## config.mk

```make
export PLATFORM = asap7
export DESIGN_NAME = wave_sample_conditioner
export DESIGN_NICKNAME = d
export VERILOG_FILES = /design/src/rtl/wave_cond_pkg.sv /design/src/rtl/wave_sample_conditioner_dc.sv /design/src/rtl/wave_sample_conditioner.sv
export SDC_FILE = /design/constraint.sdc
export NUM_CORES = 1
export LEC_CHECK = 0
export BUFFER_PORTS_ARGS = -buffer_cell BUFx2_ASAP7_75t_R
export CAP_MARGIN = 10
export CORE_MARGIN = 1.5
export CORE_UTILIZATION = 40
export CORNER = BC
export CTS_CLUSTER_DIAMETER = 20
export DETAILED_ROUTE_END_ITERATION = 6
export PLACE_DENSITY_LB_ADDON = 0.08
export SLEW_MARGIN = 25
export SYNTH_ARGS = -nofsm -noshare
export SYNTH_HDL_FRONTEND = slang
export SYNTH_SLANG_ARGS = --single-unit
```

## constraint.sdc

```tcl
# times in ps, capacitances in fF
create_clock -name clk -period 438 [get_ports clk]
set_input_delay 43.8 -clock clk [delete_from_list [all_inputs] [get_ports clk]]
set_output_delay 43.8 -clock clk [all_outputs]
set_load 0.5 [all_outputs]
```

## src/rtl/wave_cond_pkg.sv

```systemverilog
// Shared types and constants for the wave sample conditioner.
// Widths default to a 16-bit codec path with up to 8:1 box-car averaging.
package wave_cond_pkg;

    localparam int DEF_DATA_W   = 16;
    localparam int DEF_MAX_LOG2 = 3;
    localparam int ACC_W        = DEF_DATA_W + DEF_MAX_LOG2;

    typedef enum logic [1:0] {
        IDLE   = 2'd0,
        ACCUM  = 2'd1,
        FROZEN = 2'd2
    } cond_state_t;

    // Clamp a value carrying two extra sign bits back into the sample range.
    function automatic logic [DEF_DATA_W-1:0] sat_data(input logic [DEF_DATA_W+1:0] v);
        logic [DEF_DATA_W-1:0] r;
        if ((v[DEF_DATA_W+1:DEF_DATA_W-1] == 3'b000) || (v[DEF_DATA_W+1:DEF_DATA_W-1] == 3'b111))
            r = v[DEF_DATA_W-1:0];
        else if (v[DEF_DATA_W+1])
            r = {1'b1, {(DEF_DATA_W-1){1'b0}}};
        else
            r = {1'b0, {(DEF_DATA_W-1){1'b1}}};
        return r;
    endfunction

endpackage

```

## src/rtl/wave_sample_conditioner_dc.sv

```systemverilog
// wave_dc_tracker: running DC estimate (8 fractional bits) and the
// subtract/saturate path feeding the accumulator when DC blocking is built in.
module wave_dc_tracker
    import wave_cond_pkg::*;
#(
    parameter int DATA_W = DEF_DATA_W
) (
    input  logic              clk,
    input  logic              reset,
    input  logic              accept,
    input  logic [DATA_W-1:0] sample_in,
    output logic [DATA_W-1:0] sample_out
);

    localparam int DC_W = DATA_W + 8;

    logic signed [DC_W-1:0]   dc;
    logic signed [DC_W:0]     err;
    logic signed [DATA_W+1:0] diff;

    always_comb begin
        err        = {sample_in[DATA_W-1], sample_in, 8'b0} - {dc[DC_W-1], dc};
        diff       = {{2{sample_in[DATA_W-1]}}, sample_in} - {{2{dc[DC_W-1]}}, dc[DC_W-1:8]};
        sample_out = sat_data(diff);
    end

    // Only accepted samples move the estimate, so freeze holds it implicitly.
    always_ff @(posedge clk) begin
        if (reset)
            dc <= '0;
        else if (accept)
            dc <= dc + DC_W'(err >>> 8);
    end

endmodule

```

## src/rtl/wave_sample_conditioner.sv

```systemverilog
// Box-car decimator between the codec path and wave capture.
// Define WAVE_COND_DC_BLOCK_EN to subtract a tracked DC offset before averaging.
module wave_sample_conditioner
    import wave_cond_pkg::*;
#(
    parameter int DATA_W   = DEF_DATA_W,
    parameter int MAX_LOG2 = DEF_MAX_LOG2
) (
    input  logic                clk,
    input  logic                reset,
    input  logic                sample_in_valid,
    input  logic [DATA_W-1:0]   sample_in,
    input  logic [1:0]          decim_sel,
    input  logic                freeze,
    output logic                new_sample,
    output logic [DATA_W-1:0]   sample,
    output logic [MAX_LOG2:0]   block_count
);

    localparam int AW      = DATA_W + MAX_LOG2;
    localparam int CNT_W   = MAX_LOG2 + 1;
    localparam int SHIFT_W = $clog2(MAX_LOG2 + 1);

    cond_state_t state, next_state;

    logic signed [AW-1:0] acc, acc_in, acc_sum;
    logic [CNT_W-1:0]     count, cnt_sum, cnt_target;
    logic [SHIFT_W-1:0]   shift, k_sel, k_use;
    logic [DATA_W-1:0]    sample_used;
    logic                 accept, start, done;

`ifdef WAVE_COND_DC_BLOCK_EN
    wave_dc_tracker #(
        .DATA_W(DATA_W)
    ) u_dc_tracker (
        .clk       (clk),
        .reset     (reset),
        .accept    (accept),
        .sample_in (sample_in),
        .sample_out(sample_used)
    );
`else
    assign sample_used = sample_in;
`endif

    assign acc_in      = {{MAX_LOG2{sample_used[DATA_W-1]}}, sample_used};
    assign block_count = count;

    always_comb begin
        if (int'(decim_sel) > MAX_LOG2)
            k_sel = SHIFT_W'(MAX_LOG2);
        else
            k_sel = SHIFT_W'(decim_sel);
    end

    always_ff @(posedge clk) begin
        if (reset)
            state <= IDLE;
        else
            state <= next_state;
    end

    always_comb begin
        next_state = state;
        if (freeze) begin
            next_state = FROZEN;
        end else begin
            case (state)
                IDLE:    if (accept && !done) next_state = ACCUM;
                ACCUM:   if (done) next_state = IDLE;
                FROZEN:  next_state = IDLE;
                default: next_state = IDLE;
            endcase
        end
    end

    // The first valid of a block uses the live decim_sel; later ones the latched shift.
    always_comb begin
        accept     = sample_in_valid && !freeze && (state != FROZEN);
        start      = accept && (state == IDLE);
        k_use      = start ? k_sel : shift;
        acc_sum    = start ? acc_in : acc + acc_in;
        cnt_sum    = start ? CNT_W'(1) : count + CNT_W'(1);
        cnt_target = CNT_W'(1) << k_use;
        done       = accept && (cnt_sum == cnt_target);
    end

    always_ff @(posedge clk) begin
        if (reset) begin
            acc        <= '0;
            count      <= '0;
            shift      <= '0;
            sample     <= '0;
            new_sample <= 1'b0;
        end else begin
            new_sample <= 1'b0;
            if (freeze) begin
                acc   <= '0;
                count <= '0;
            end else if (accept) begin
                shift <= k_use;
                count <= cnt_sum;
                if (done) begin
                    acc        <= '0;
                    sample     <= DATA_W'(acc_sum >>> k_use);
                    new_sample <= 1'b1;
                end else begin
                    acc <= acc_sum;
                end
            end else if (state != ACCUM) begin
                // Completed block's count stays visible for the pulse cycle, then clears.
                count <= '0;
            end
        end
    end

endmodule
```

# After elaboration in Yosys (flattened, before gate mapping)

Cells that the tools add are included.

Register bits after elaboration: 44
Bits in latches: 0
RAM bits: 0
Bits in read-only memories: 0
Input port bits: 22
Output and inout port bits: 21
Memories kept: 0

Add/subtract/negate cells: 2
$mul: 0
Divide/modulo/power cells: 0
$lt $le $gt $ge: 0
Equality and inequality tests: 8
Shift operators: 2
Mux-type cells: 11
Bitwise gates (word level): 2
Reduce and logical (&&, ||, !) cells: 15

Operators by type and width:

| cell                | count |
|---|---|
| $mux 19             | 2 |
| $add 19x16->19      | 1 |
| $sshr 19x2->16      | 1 |
| $mux 4              | 3 |
| $mux 2              | 4 |
| $ne 2x2->1 const B  | 3 |
| $ne 3x3->1 const B  | 2 |
| $reduce_and 2->1    | 3 |
| $logic_and 1x1->1   | 5 |
| $add 4x1->4 const B | 1 |
| $eq 4x4->1          | 1 |
| $pmux 2 s2          | 1 |
| $shl 1x2->4 const A | 1 |
| $reduce_and 3->1    | 1 |
| $reduce_or 3->1     | 1 |
| $eq 2x1->1 const B  | 1 |
| $logic_not 1->1     | 2 |
| $logic_not 2->1     | 1 |
| $ne 2x1->1 const B  | 1 |
| $not 1->1           | 2 |
| $reduce_bool 2->1   | 1 |
| $reduce_or 2->1     | 1 |
| $mux 1              | 1 |

# Longest topological paths before layout

Gate-level depths: netlist of the first run.

Depth after elaboration: 13
Gate-level depth with buffers: 14
Gate-level depth less buffers: 14

# Worst setup path after synthesis of the first run

No wires, ideal clock.

Path kind: register to register
Start: reg acc[0]
End: reg sample[9]
Setup time: 10.1 ps
Arrival: 324.6 ps
Data required time: 427.9 ps
Slack: 103.3 ps
Cell stages (with the launch flop): 15
Buffers on the path: 0
Clock period less this slack: 334.7 ps
Cells stage by stage: DFFHQNx1 > INVx1 > AND2x2 > FAx1 > INVx1 > MAJx2 > AOI211x1 > OA31x2 > OA31x2 > XNOR2x2 > OR4x1 > OA211x2 > AND2x2 > OR3x1 > OA211x2

Longest elaborated chain between the ends: 3

RTL lines:

| item                   | line                           | text |
|---|---|---|
| start, declared        | wave_sample_conditioner.sv:26  | `logic signed [AW-1:0] acc, acc_in, acc_sum;` |
| start signal, assigned | wave_sample_conditioner.sv:108 | `acc <= acc_sum;` |
| $add 19x16->19         | wave_sample_conditioner.sv:82  | `acc_sum = start ? acc_in : acc + acc_in;` |
| $mux 19                | wave_sample_conditioner.sv:82  |  |
| $sshr 19x2->16         | wave_sample_conditioner.sv:105 | `sample <= DATA_W'(acc_sum >>> k_use);` |
| end signal, assigned   | wave_sample_conditioner.sv:105 |  |
| end, declared          | wave_sample_conditioner.sv:16  | `output logic [DATA_W-1:0] sample,` |

Every way passes these cells.
A chain may end at the register's enable or synchronous reset.

# Final worst setup path of the first run

Ends and elaborated chain as after synthesis.

==> impl_results.md, run 1 <==
- Vias in the first global route: 4574
- Hold Vio Cnt, Final: 0
- Setup WS post-layout: between 80 and 90 ps
- Post-CTS sizing: 0
- Total global-route track usage: 7.53%
- Main combinational cell family by area after synthesis: compound AO/OA/AOI/OAI gates
- Clock Tree Root: BUFx4
- Grt ovf: 0
- CTS tree: done
- Compound-Gate Fraction of Synth Area: 31.9%
- Slew HR: 58.8%
- CTS H-tree lvls: 2
- Setup TNS: 0 ps
- Clock buffer depth: 2
- Share of cells above drive strength 1: between 40% and 50%
- Routed WL: about 1500 um
- Number of max-slew violations in the final report: 0
- RSZ-0062 raised after global routing: no
- Die Width: 15.5 um
- Max-cap violations: 0
- First-pass GRT wire length: 2350 um
- XOR/XNOR share of the synthesized area: around 7.6%
- Fin util: roughly 44%
- Layout Area Growth over Synthesis: 7.87%
- I/O Pins: 43
- Fin crit share: about four fifths
- CP Max Fanout: 4
- Startpoint Class: flop
- Syn nets: 577
- Post-DR wirelength/cell: about 2.3 um
- Sequential cell area: approximately 13 um2
- Req. time, crit path: approximately 480 ps
- Worst slew pin tran: 132 ps
- Post-synthesis cell count: approximately 550
- I/O Buffers: 42
- Sequential area share after synthesis: a little over 20%
- Post-route ant nets: 0
- Worst skew pair latency: between 40 and 50 ps
- Seq cells post-synth: 44
- # diodes: 0
- Top FF cell, synth: DFFHQNx1
- Async SR Flop Fraction: 0%
- First-pass iteration count of the detailed router: 4
- Vias/cell: approximately 7.5
- Core ar.: approximately 160 um2
- # Post-CTS Setup Buffers: 0
- Total Nets Final: 600
- Worst Path Arrival: approximately 390 ps
- Worst hold path class: in -> reg
- Die Y-Extent: approximately 16 um
- # setup viols final: 0
- Skew final: about 2.8 ps
- Setup Crit Path Kind: reg -> reg
- Min Clock Period, post-route: between 300 and 400 ps
- Ys Warns: 1
- Num CTS Buffers: 5
- Worst-path clk slew: 22 ps
- Adder-cell share of the synthesized area: about 2%
- HPWL Detailed: roughly 1100 um
- Largest net degree at the start of global routing: 31
- RD Place Congestion: 0.540
- DIE AREA: between 200 and 250 um2
- Multi-input logic area: approximately 45 um2
- Fmax achieved: 2.86 GHz
- Vias: roughly 5.0k
- VDD IR-drop max: 0.00191 V
- Num rows: between 40 and 50
- Status: complete, no violations
- Clock Sinks: 44
- Placement Setup Slack: 74.3 ps
- Power Density: ~6400 nW/um2
- Leakage: around 0.047 uW
- Starting Density: between 40 and 50%
- Crit. End Element: flop
- Residual DRC: 0
- Initial DRC count: between 100 and 150
- Layout fillers: 834
- Cell area after synthesis: approximately 63 um2
- Simple-gate share of the synthesized area: 29.3%
- Synthesized area per cell: around 0.11 um2
- Post-synthesis cell type count: 39
- Cts hold-fix bufs: 0
## final cells by class
type,count,share of cell area [%]
clock buffers,7,1.74
well taps,92,3.95
flip-flops and latches,44,18.9
inverters,71,4.63
repair buffers,47,5.15
multi-input cells,408,65.7
## routing by layer
layer	GRT usage, %	routed length [um]	vias up
M1	-	-	1974
M2	16.5	601	2810
M3	16.2	790	218
M4	1.45	80	41
M5	1.98	40	3
M6	0	3	0
M7	0	0	-
## where the power goes
group	internal [uW]	switching (uW)	leakage, uW
clock network	73.2	56.7	0.00107
registers	159	4.95	0.00723
logic	63.0	75.0	0.0383
## critical path, cell delays in order (launching register included)
cell and delay (ps):
DFFHQNx1 47, INVx1 15, AND2x2 20, FAx1 21, INVx1 11, MAJx2 25, AOI211x1 13, OA31x2 29
OA31x2 22, XNOR2x2 29, OR4x1 26, OA211x2 28, AND2x2 15, OR3x1 19, OA211x2 25
## layout by cell type, fill, tap and decap left out, types with 2 or more instances in the layout
cell type,count
OR5x1,3
BUFx3,5
INVx1,68
OR4x1,9
OA211x2,32
MAJx2,8
XOR2x2,3
AO22x1,9
BUFx4,5
NOR2x1,18
OR2x2,11
AO221x1,2
AOI21x1,10
AND2x2,52
AND4x1,12
NAND2x1,33
AND3x1,28
XNOR2x2,27
AOI211x1,12
OA31x2,6
OA21x2,31
AO32x1,3
NOR3x1,5
OAI21x1,20
INVx2,3
AO21x1,33
DFFHQNx1,44
BUFx2,42
AO21x2,3
OAI22x1,2
OR3x1,28
## logic make-up (layout without fill, tap and decap cells)
family / count (synthesis) / in the layout
flops: 44 / 44
fa+ha+maj: 9 / 9
compound gates: 168 / 168
xor+xnor: 30 / 30
simple gates: 201 / 201
buf+inv: 102 / 125
## flip-flops by register name (all words and copies together) (netlist names)
name	cells
acc	19
sample	16
block_count	4
shift	2
state	2
new_sample	1
## worst paths after layout
path / startpoint / endpoint / slack (ps) / cells after the start
min reg2reg: sample[2] / sample[2] / 41 / 1
min: freeze / acc[11] / 11 / 2
max reg2reg: acc[0] / sample[9] / 89 / 14
max: acc[0] / sample[9] / 89 / 14
## through the flow
step	hold WS (ps)	total power, uW	instances	cell area (um2)
6_report	11.3	432	669	68.0
5_1_grt	9.74	446	669	68.0
4_1_cts	10.2	436	669	68.0
3_5_place_dp	40.1	309	662	66.8
3_3_place_gp	40.6	309	662	66.8
2_1_floorplan	39.0	286	554	63.0
## cells in the mapped netlist (6+ instances only)
library cell	number	area share (%)
BUFx2	25	2.9
OA31x2	6	2.1
OR2x2	11	1.5
OR3x1	28	3.9
AOI21x1	10	1.9
AND3x1	28	3.9
AO21x1	33	4.6
OA211x2	32	5.9
AND2x2	52	7.2
AOI211x1	12	3.3
AND4x1	12	1.9
OAI21x1	20	3.7
XNOR2x2	27	6.9
INVx1	68	4.7
NAND2x1	33	4.6
NOR2x1	18	2.5
AO22x1	9	1.9
OR4x1	9	1.5
DFFHQNx1	44	20
OA21x2	31	5.0
MAJx2	8	1.7
No activity file was read; power rests on OpenSTA's default activity.
==> run 2: changes to the inputs <==
Clock period 438 ps to 290 ps, I/O delays scaled along.
==> impl_results.md, run 2 (synthesis gave the netlist of run 1 again) <==
- Overall power: 682 uW (+58%)
- Share of cells above drive strength 1: 49.9% (+9.5 points)
- HPWL Detailed: 1260 um (+11%)
- Sequential share of power: 36.2% (-1.8 points)
- First-pass iteration count of the detailed router: 4 (unchanged)
- DIE AREA: 242 um2 (unchanged)
- Worst skew pair latency: 46 ps (about the same)
- Post-Layout Cell Count: 769 (+15%)
- Clock Tree Root: BUFx4
- Grt ovf: 0 (unchanged)
- Design Area, Final: 77.3 um2 (+14%)
- Sw power: 216 uW (+58%)
- Num CTS Buffers: 5 (unchanged)
- Max reg flops: 19 (unchanged)
- CTS H-tree lvls: 2 (unchanged)
- VDD IR-drop max: 0.00296 V (+55%)
- RD Place Congestion: 0.551 (+2.1%)
- Max-cap violations: 0 (unchanged)
- Comb pwr share: 37.1% (+5.2 points)
- Routed wl M4: 77 um (-3.8%)
- Post-route ant nets: 0 (unchanged)
- Power Density: 8820 nW/um2 (+39%)
- Hold Vio Cnt, Final: 0 (unchanged)
- Skew final: 3.51 ps (+0.675 ps)
- I/O Pins: 43 (unchanged)
- Req. time, crit path: 335 ps (-148 ps)
- CTS tree: done
- Fin crit share: 110% (+30 points)
- Worst-path clk slew: 21 ps (about the same)
- Layout fillers: 887 (+6.4%)
- Fin util: 49.7% (+6.0 points)
- Wire length on M3: 859 um (+8.7%)
- Startpoint Class: flop
- I/O Buffers: 42 (unchanged)
- Post-DR wirelength/cell: 2.09 um (-7.7%)
- Clock Sinks: 44 (unchanged)
- Worst Path Arrival: 363 ps (-31 ps)
- Vias/cell: 6.99 (-7.3%)
- Vias in the first global route: 5177 (+13%)
- Status: finished, violations left
- Num rows: 46 (unchanged)
- Core ar.: 156 um2 (unchanged)
- Min Clock Period, post-route: 319 ps (-30.6 ps)
- Net Sw Frac: 31.6% (about the same)
- Most common cell after layout, fill and taps aside: BUFx3
- Die Width: 15.5 um (unchanged)
- Worst hold path class: in -> reg
- Slew HR: 70.0% (+11 points)
- Fmax achieved: 3.14 GHz (+9.6%)
- Failing checks: setup timing
- Layout Area Growth over Synthesis: 22.7%
- Placed Area: 75.4 um2 (+13%)
- Number of max-slew violations in the final report: 0 (unchanged)
- Commonest cells after routing, fill and taps aside: BUFx3 (94), INVx1 (67), AND2x2 (51), DFFHQNx1 (42), BUFx2 (42)
- Placed insts: 754 (+14%)
- First-pass GRT wire length: 2540 um (+7.9%)
- Setup WS post-layout: -28.6 ps (-117 ps)
- Routed WL: 1610 um (+6.1%)
- Residual DRC: 0 (unchanged)
- Top reg by flops: acc
- Worst slew pin tran: 96.1 ps (-35.8 ps)
- Starting Density: 40.5% (unchanged)
- Total Nets Final: 699 (+17%)
- Die Y-Extent: 15.5 um (unchanged)
- # diodes: 0 (unchanged)
- CP Max Fanout: 4 (unchanged)
- RSZ-0062 raised after global routing: yes
- Total global-route track usage: 8.07% (+0.54 points)
- # setup viols final: 19 (+19)
- Clock buffer depth: 2 (unchanged)
- Leakage: 0.0576 uW (+24%)
- Vias: 5377 (+6.6%)
- Setup Crit Path Kind: reg -> reg
- Initial DRC count: 94 (-18%)
- Clock power frac: 26.7% (-3.3 points)
- WL M2: 628 um (+4.5%)
- Largest net degree at the start of global routing: 24 (-23%)
- Cts hold-fix bufs: 0 (unchanged)
- P_int: 466 uW (+58%)
- Crit. End Element: flop
[run 2: area by class of cell]
class	instances	area, um2	share of cell area, %
Multi-Input combinational cell	408	44.7	57.9
Inverter	71	3.16	4.09
Timing Repair Buffer	146	12.7	16.5
Sequential cell	44	12.9	16.6
Clock buffer	8	1.09	1.41
Tap cell	92	2.68	3.47
[run 2: through the flow]
| step | worst slack (ps) | setup TNS (ps) | hold slack, ps |
|---|---|---|---|
| 2_1_floorplan | -44.7 | -284 | 39.0 |
| 3_3_place_gp | -36.8 | -325 | 40.4 |
| 3_5_place_dp | -37.9 | -344 | 40.0 |
| 4_1_cts | -29.3 | -271 | 2.80 |
| 5_1_grt | -41.8 | -513 | 3.09 |
| 6_report | -28.6 | -273 | 4.40 |
[run 2: power groups by stage]
stage	clock network, uW	logic [uW]	registers (uW)
5_1_grt	191	264	247
4_1_cts	185	254	247
3_3_place_gp	0	251	256
6_report	182	253	247
2_1_floorplan	0	178	256
3_5_place_dp	0	252	256
[run 2: timing repair]
item	CTS	global route
cloned	0	0
setup endpoints to repair	16	22
pin swaps	18	19
gates resized for setup	2	3
setup buffers	4	5
[run 2: worst paths after layout]
| kind | start | end | slack, ps | depth (start not counted) |
|---|---|---|---|---|
| worst max-delay path | acc[0] | sample[9] | -29 | 14 |
| worst min-delay path | freeze | state[1] | 4 | 2 |
| worst min register to register | sample[2] | sample[2] | 40 | 1 |
| worst max register to register | acc[0] | sample[9] | -29 | 14 |
[run 2: layer usage]
layer | up-vias | GRT usage (%) | part of all wire, %
M1 | 2173 | - | -
M2 | 2957 | 16.8 | 39
M3 | 200 | 18.3 | 53
M4 | 47 | 1.64 | 4.8
M5 | 0 | 1.80 | 2.7
M6 | 0 | 0 | 0
M7 | - | 0 | 0
[run 2: critical path, cell delays in order (launching register included)]
cell and delay, ps:
DFFHQNx1 41, INVx1 9, AND2x2 18, FAx1 19, INVx1 11, MAJx2 22, AOI211x1 12, OA31x2 28
OA31x2 21, XNOR2x2 27, OR4x1 23, OA211x2 27, AND2x2 15, OR3x1 19, OA211x2 25
==> run 3: changes to the inputs <==
Clock period 290 ps to 350 ps, I/O delays scaled along.
==> impl_results.md, run 3 (synthesis gave the netlist of run 1 again) <==
- Post-route ant nets: 0 (unchanged)
- GR peak layer: M2
- CP Max Fanout: 25 (+21)
- I/O Buffers: 42 (unchanged)
- CTS tree: done
- Core ar.: 156 um2 (unchanged)
- Worst R2R Path Depth: 11 (-3)
- Setup WS post-layout: 20.6 ps (+49.2 ps)
- Worst r2r dst: sample[0]
- Initial DRC count: 152 (+62%)
- Min Clock Period, post-route: 329 ps (+10.8 ps)
- # diodes: 0 (unchanged)
- Routed WL: 1550 um (-3.7%)
- Startpoint Class: flop
- Cts hold-fix bufs: 0 (unchanged)
- Num CTS Buffers: 5 (unchanged)
- Worst slew pin tran: 131 ps (+35.3 ps)
- Clock Tree Root: BUFx4
- Max reg flops: 19 (unchanged)
- VDD IR-drop max: 0.00219 V (-26%)
- Worst skew pair latency: 45 ps (about the same)
- Setup Crit Path Kind: reg -> reg
- Register-to-register setup slack: 21 ps (+49 ps)
- Total global-route track usage: 7.73% (-0.33 points)
- Placed insts: 673 (-11%)
- Crit. Startpoint: state[1]
- Hold Startpoint: freeze
- Die Width: 15.5 um (unchanged)
- # setup viols final: 0 (-19)
- Fin crit share: 94.1% (-16 points)
- Setup TNS: 0 ps (+273 ps)
- Req. time, crit path: 384 ps (+49 ps)
- Status: complete, no violations
- GR Layer Usage M3: 16.6% (-1.6 points)
- Post-DR wirelength/cell: 2.28 um (+8.9%)
- Die Y-Extent: 15.5 um (unchanged)
- Max-cap violations: 0 (unchanged)
- Commonest cells after routing, fill and taps aside: INVx1 (68), AND2x2 (52), DFFHQNx1 (44), BUFx2 (42)
- First-pass iteration count of the detailed router: 3 (-1)
- Overall power: 547 uW (-20%)
- Worst hold path class: in -> reg
- Top reg by flops: acc
- Vias/cell: 7.46 (+6.7%)
- M4 GRT Util: 2.06% (+0.42 points)
- Leakage: 0.0478 uW (-17%)
- RSZ-0062 raised after global routing: no
- Largest net degree at the start of global routing: 30 (+25%)
- First-pass GRT wire length: 2410 um (-4.8%)
- Worst-path clk slew: 20 ps (about the same)
- Clock Sinks: 44 (unchanged)
- Sequential cell area: 12.8 um2 (-0.23%)
- Worst setup endpoint: sample[0]
- Clock buffer depth: 2 (unchanged)
- Multi-input logic area: 44.6 um2 (-0.29%)
- Starting Density: 40.5% (unchanged)
- Crit. End Element: flop
- Residual DRC: 0 (unchanged)
- DIE AREA: 242 um2 (unchanged)
- Total Nets Final: 611 (-13%)
- Crit-path cells: NAND2x1 > OR3x1 > BUFx6f > AND3x1 > NOR2x1 > OR3x1 > INVx1 > AO21x2 > NOR2x1 > OA211x2 > AOI211x1
- Number of max-slew violations in the final report: 0 (unchanged)
- Post-CTS sizing: 0 (-2)
- R2r startpoint: state[1]
- Placement Setup Slack: 12.3 ps (+50.3 ps)
- Fmax achieved: 3.04 GHz (-3.3%)
- Num rows: 46 (unchanged)
- CTS H-tree lvls: 2 (unchanged)
- Slowest Stage Delay on Critical Path: 54 ps (+12 ps)
- Grt ovf: 0 (unchanged)
- Worst Path Arrival: 364 ps (about the same)
- HPWL Detailed: 1160 um (-7.5%)
- Post-Layout Cell Count: 680 (-12%)
- Layout fillers: 878 (-1.0%)
- Power Density: 7940 nW/um2 (-10%)
- Slowest CP cell: DFFHQNx1
- Skew final: 2.88 ps (-0.636 ps)
- GR Util M2: 16.8% (about the same)
- I/O Pins: 43 (unchanged)
- Most common cell after layout, fill and taps aside: INVx1
- Hold Vio Cnt, Final: 0 (unchanged)
- Slew HR: 58.9% (-11 points)
- Share of cells above drive strength 1: 41.5% (-8.4 points)
- Vias: 5072 (-5.7%)
- # Post-CTS Setup Buffers: 0 (-4)
- Vias in the first global route: 4655 (-10%)
- Hold_ws: 5.03 ps (+0.637 ps)
- Layout Area Growth over Synthesis: 9.49%
- RD Place Congestion: 0.538 (-2.3%)
==> run 3: power by group <==
group / internal, uW / total (uW) / switching (uW)
clock network: 91.6 / 163 / 71.6
logic: 82.9 / 179 / 95.9
registers: 199 / 205 / 6.03
==> run 3: area by class of cell <==
cell class / count / share of cell area, %
clock buffer: 7 / 1.71
inverter: 71 / 4.57
multi-input combinational: 408 / 64.7
sequential: 44 / 18.6
tap: 92 / 3.89
timing repair buffer: 58 / 6.55
==> run 3: worst max-delay path: cells and delay by family, from the launching register on <==
family                 cells  cell delay, ps
AND/OR/NAND/NOR            6             143
AO/OA/AOI/OAI              3              87
flip-flops                 1              54
buffers and inverters      2              28
==> run 3: worst min-delay path by stage <==
stage,depth (start not counted),end
global placement,1,sample[2]
global route,2,acc[11]
CTS,2,acc[11]
floorplan,1,sample[2]
finish,2,acc[11]
detailed placement,1,sample[2]
==> run 3: per-stage QoR <==
step / cell area (um2) / utilization (%)
floorplan: 63.0 / -
global placement: 67.8 / 43.6
detailed placement: 67.8 / 43.6
CTS: 69.0 / 44.3
global route: 69.0 / 44.3
finish: 69.0 / 44.3
==> run 3: layer usage <==
layer	vias to the layer above	routed length [um]
M1	1996	-
M2	2819	614
M3	215	806
M4	42	93
M5	0	34
M6	0	0
M7	-	0
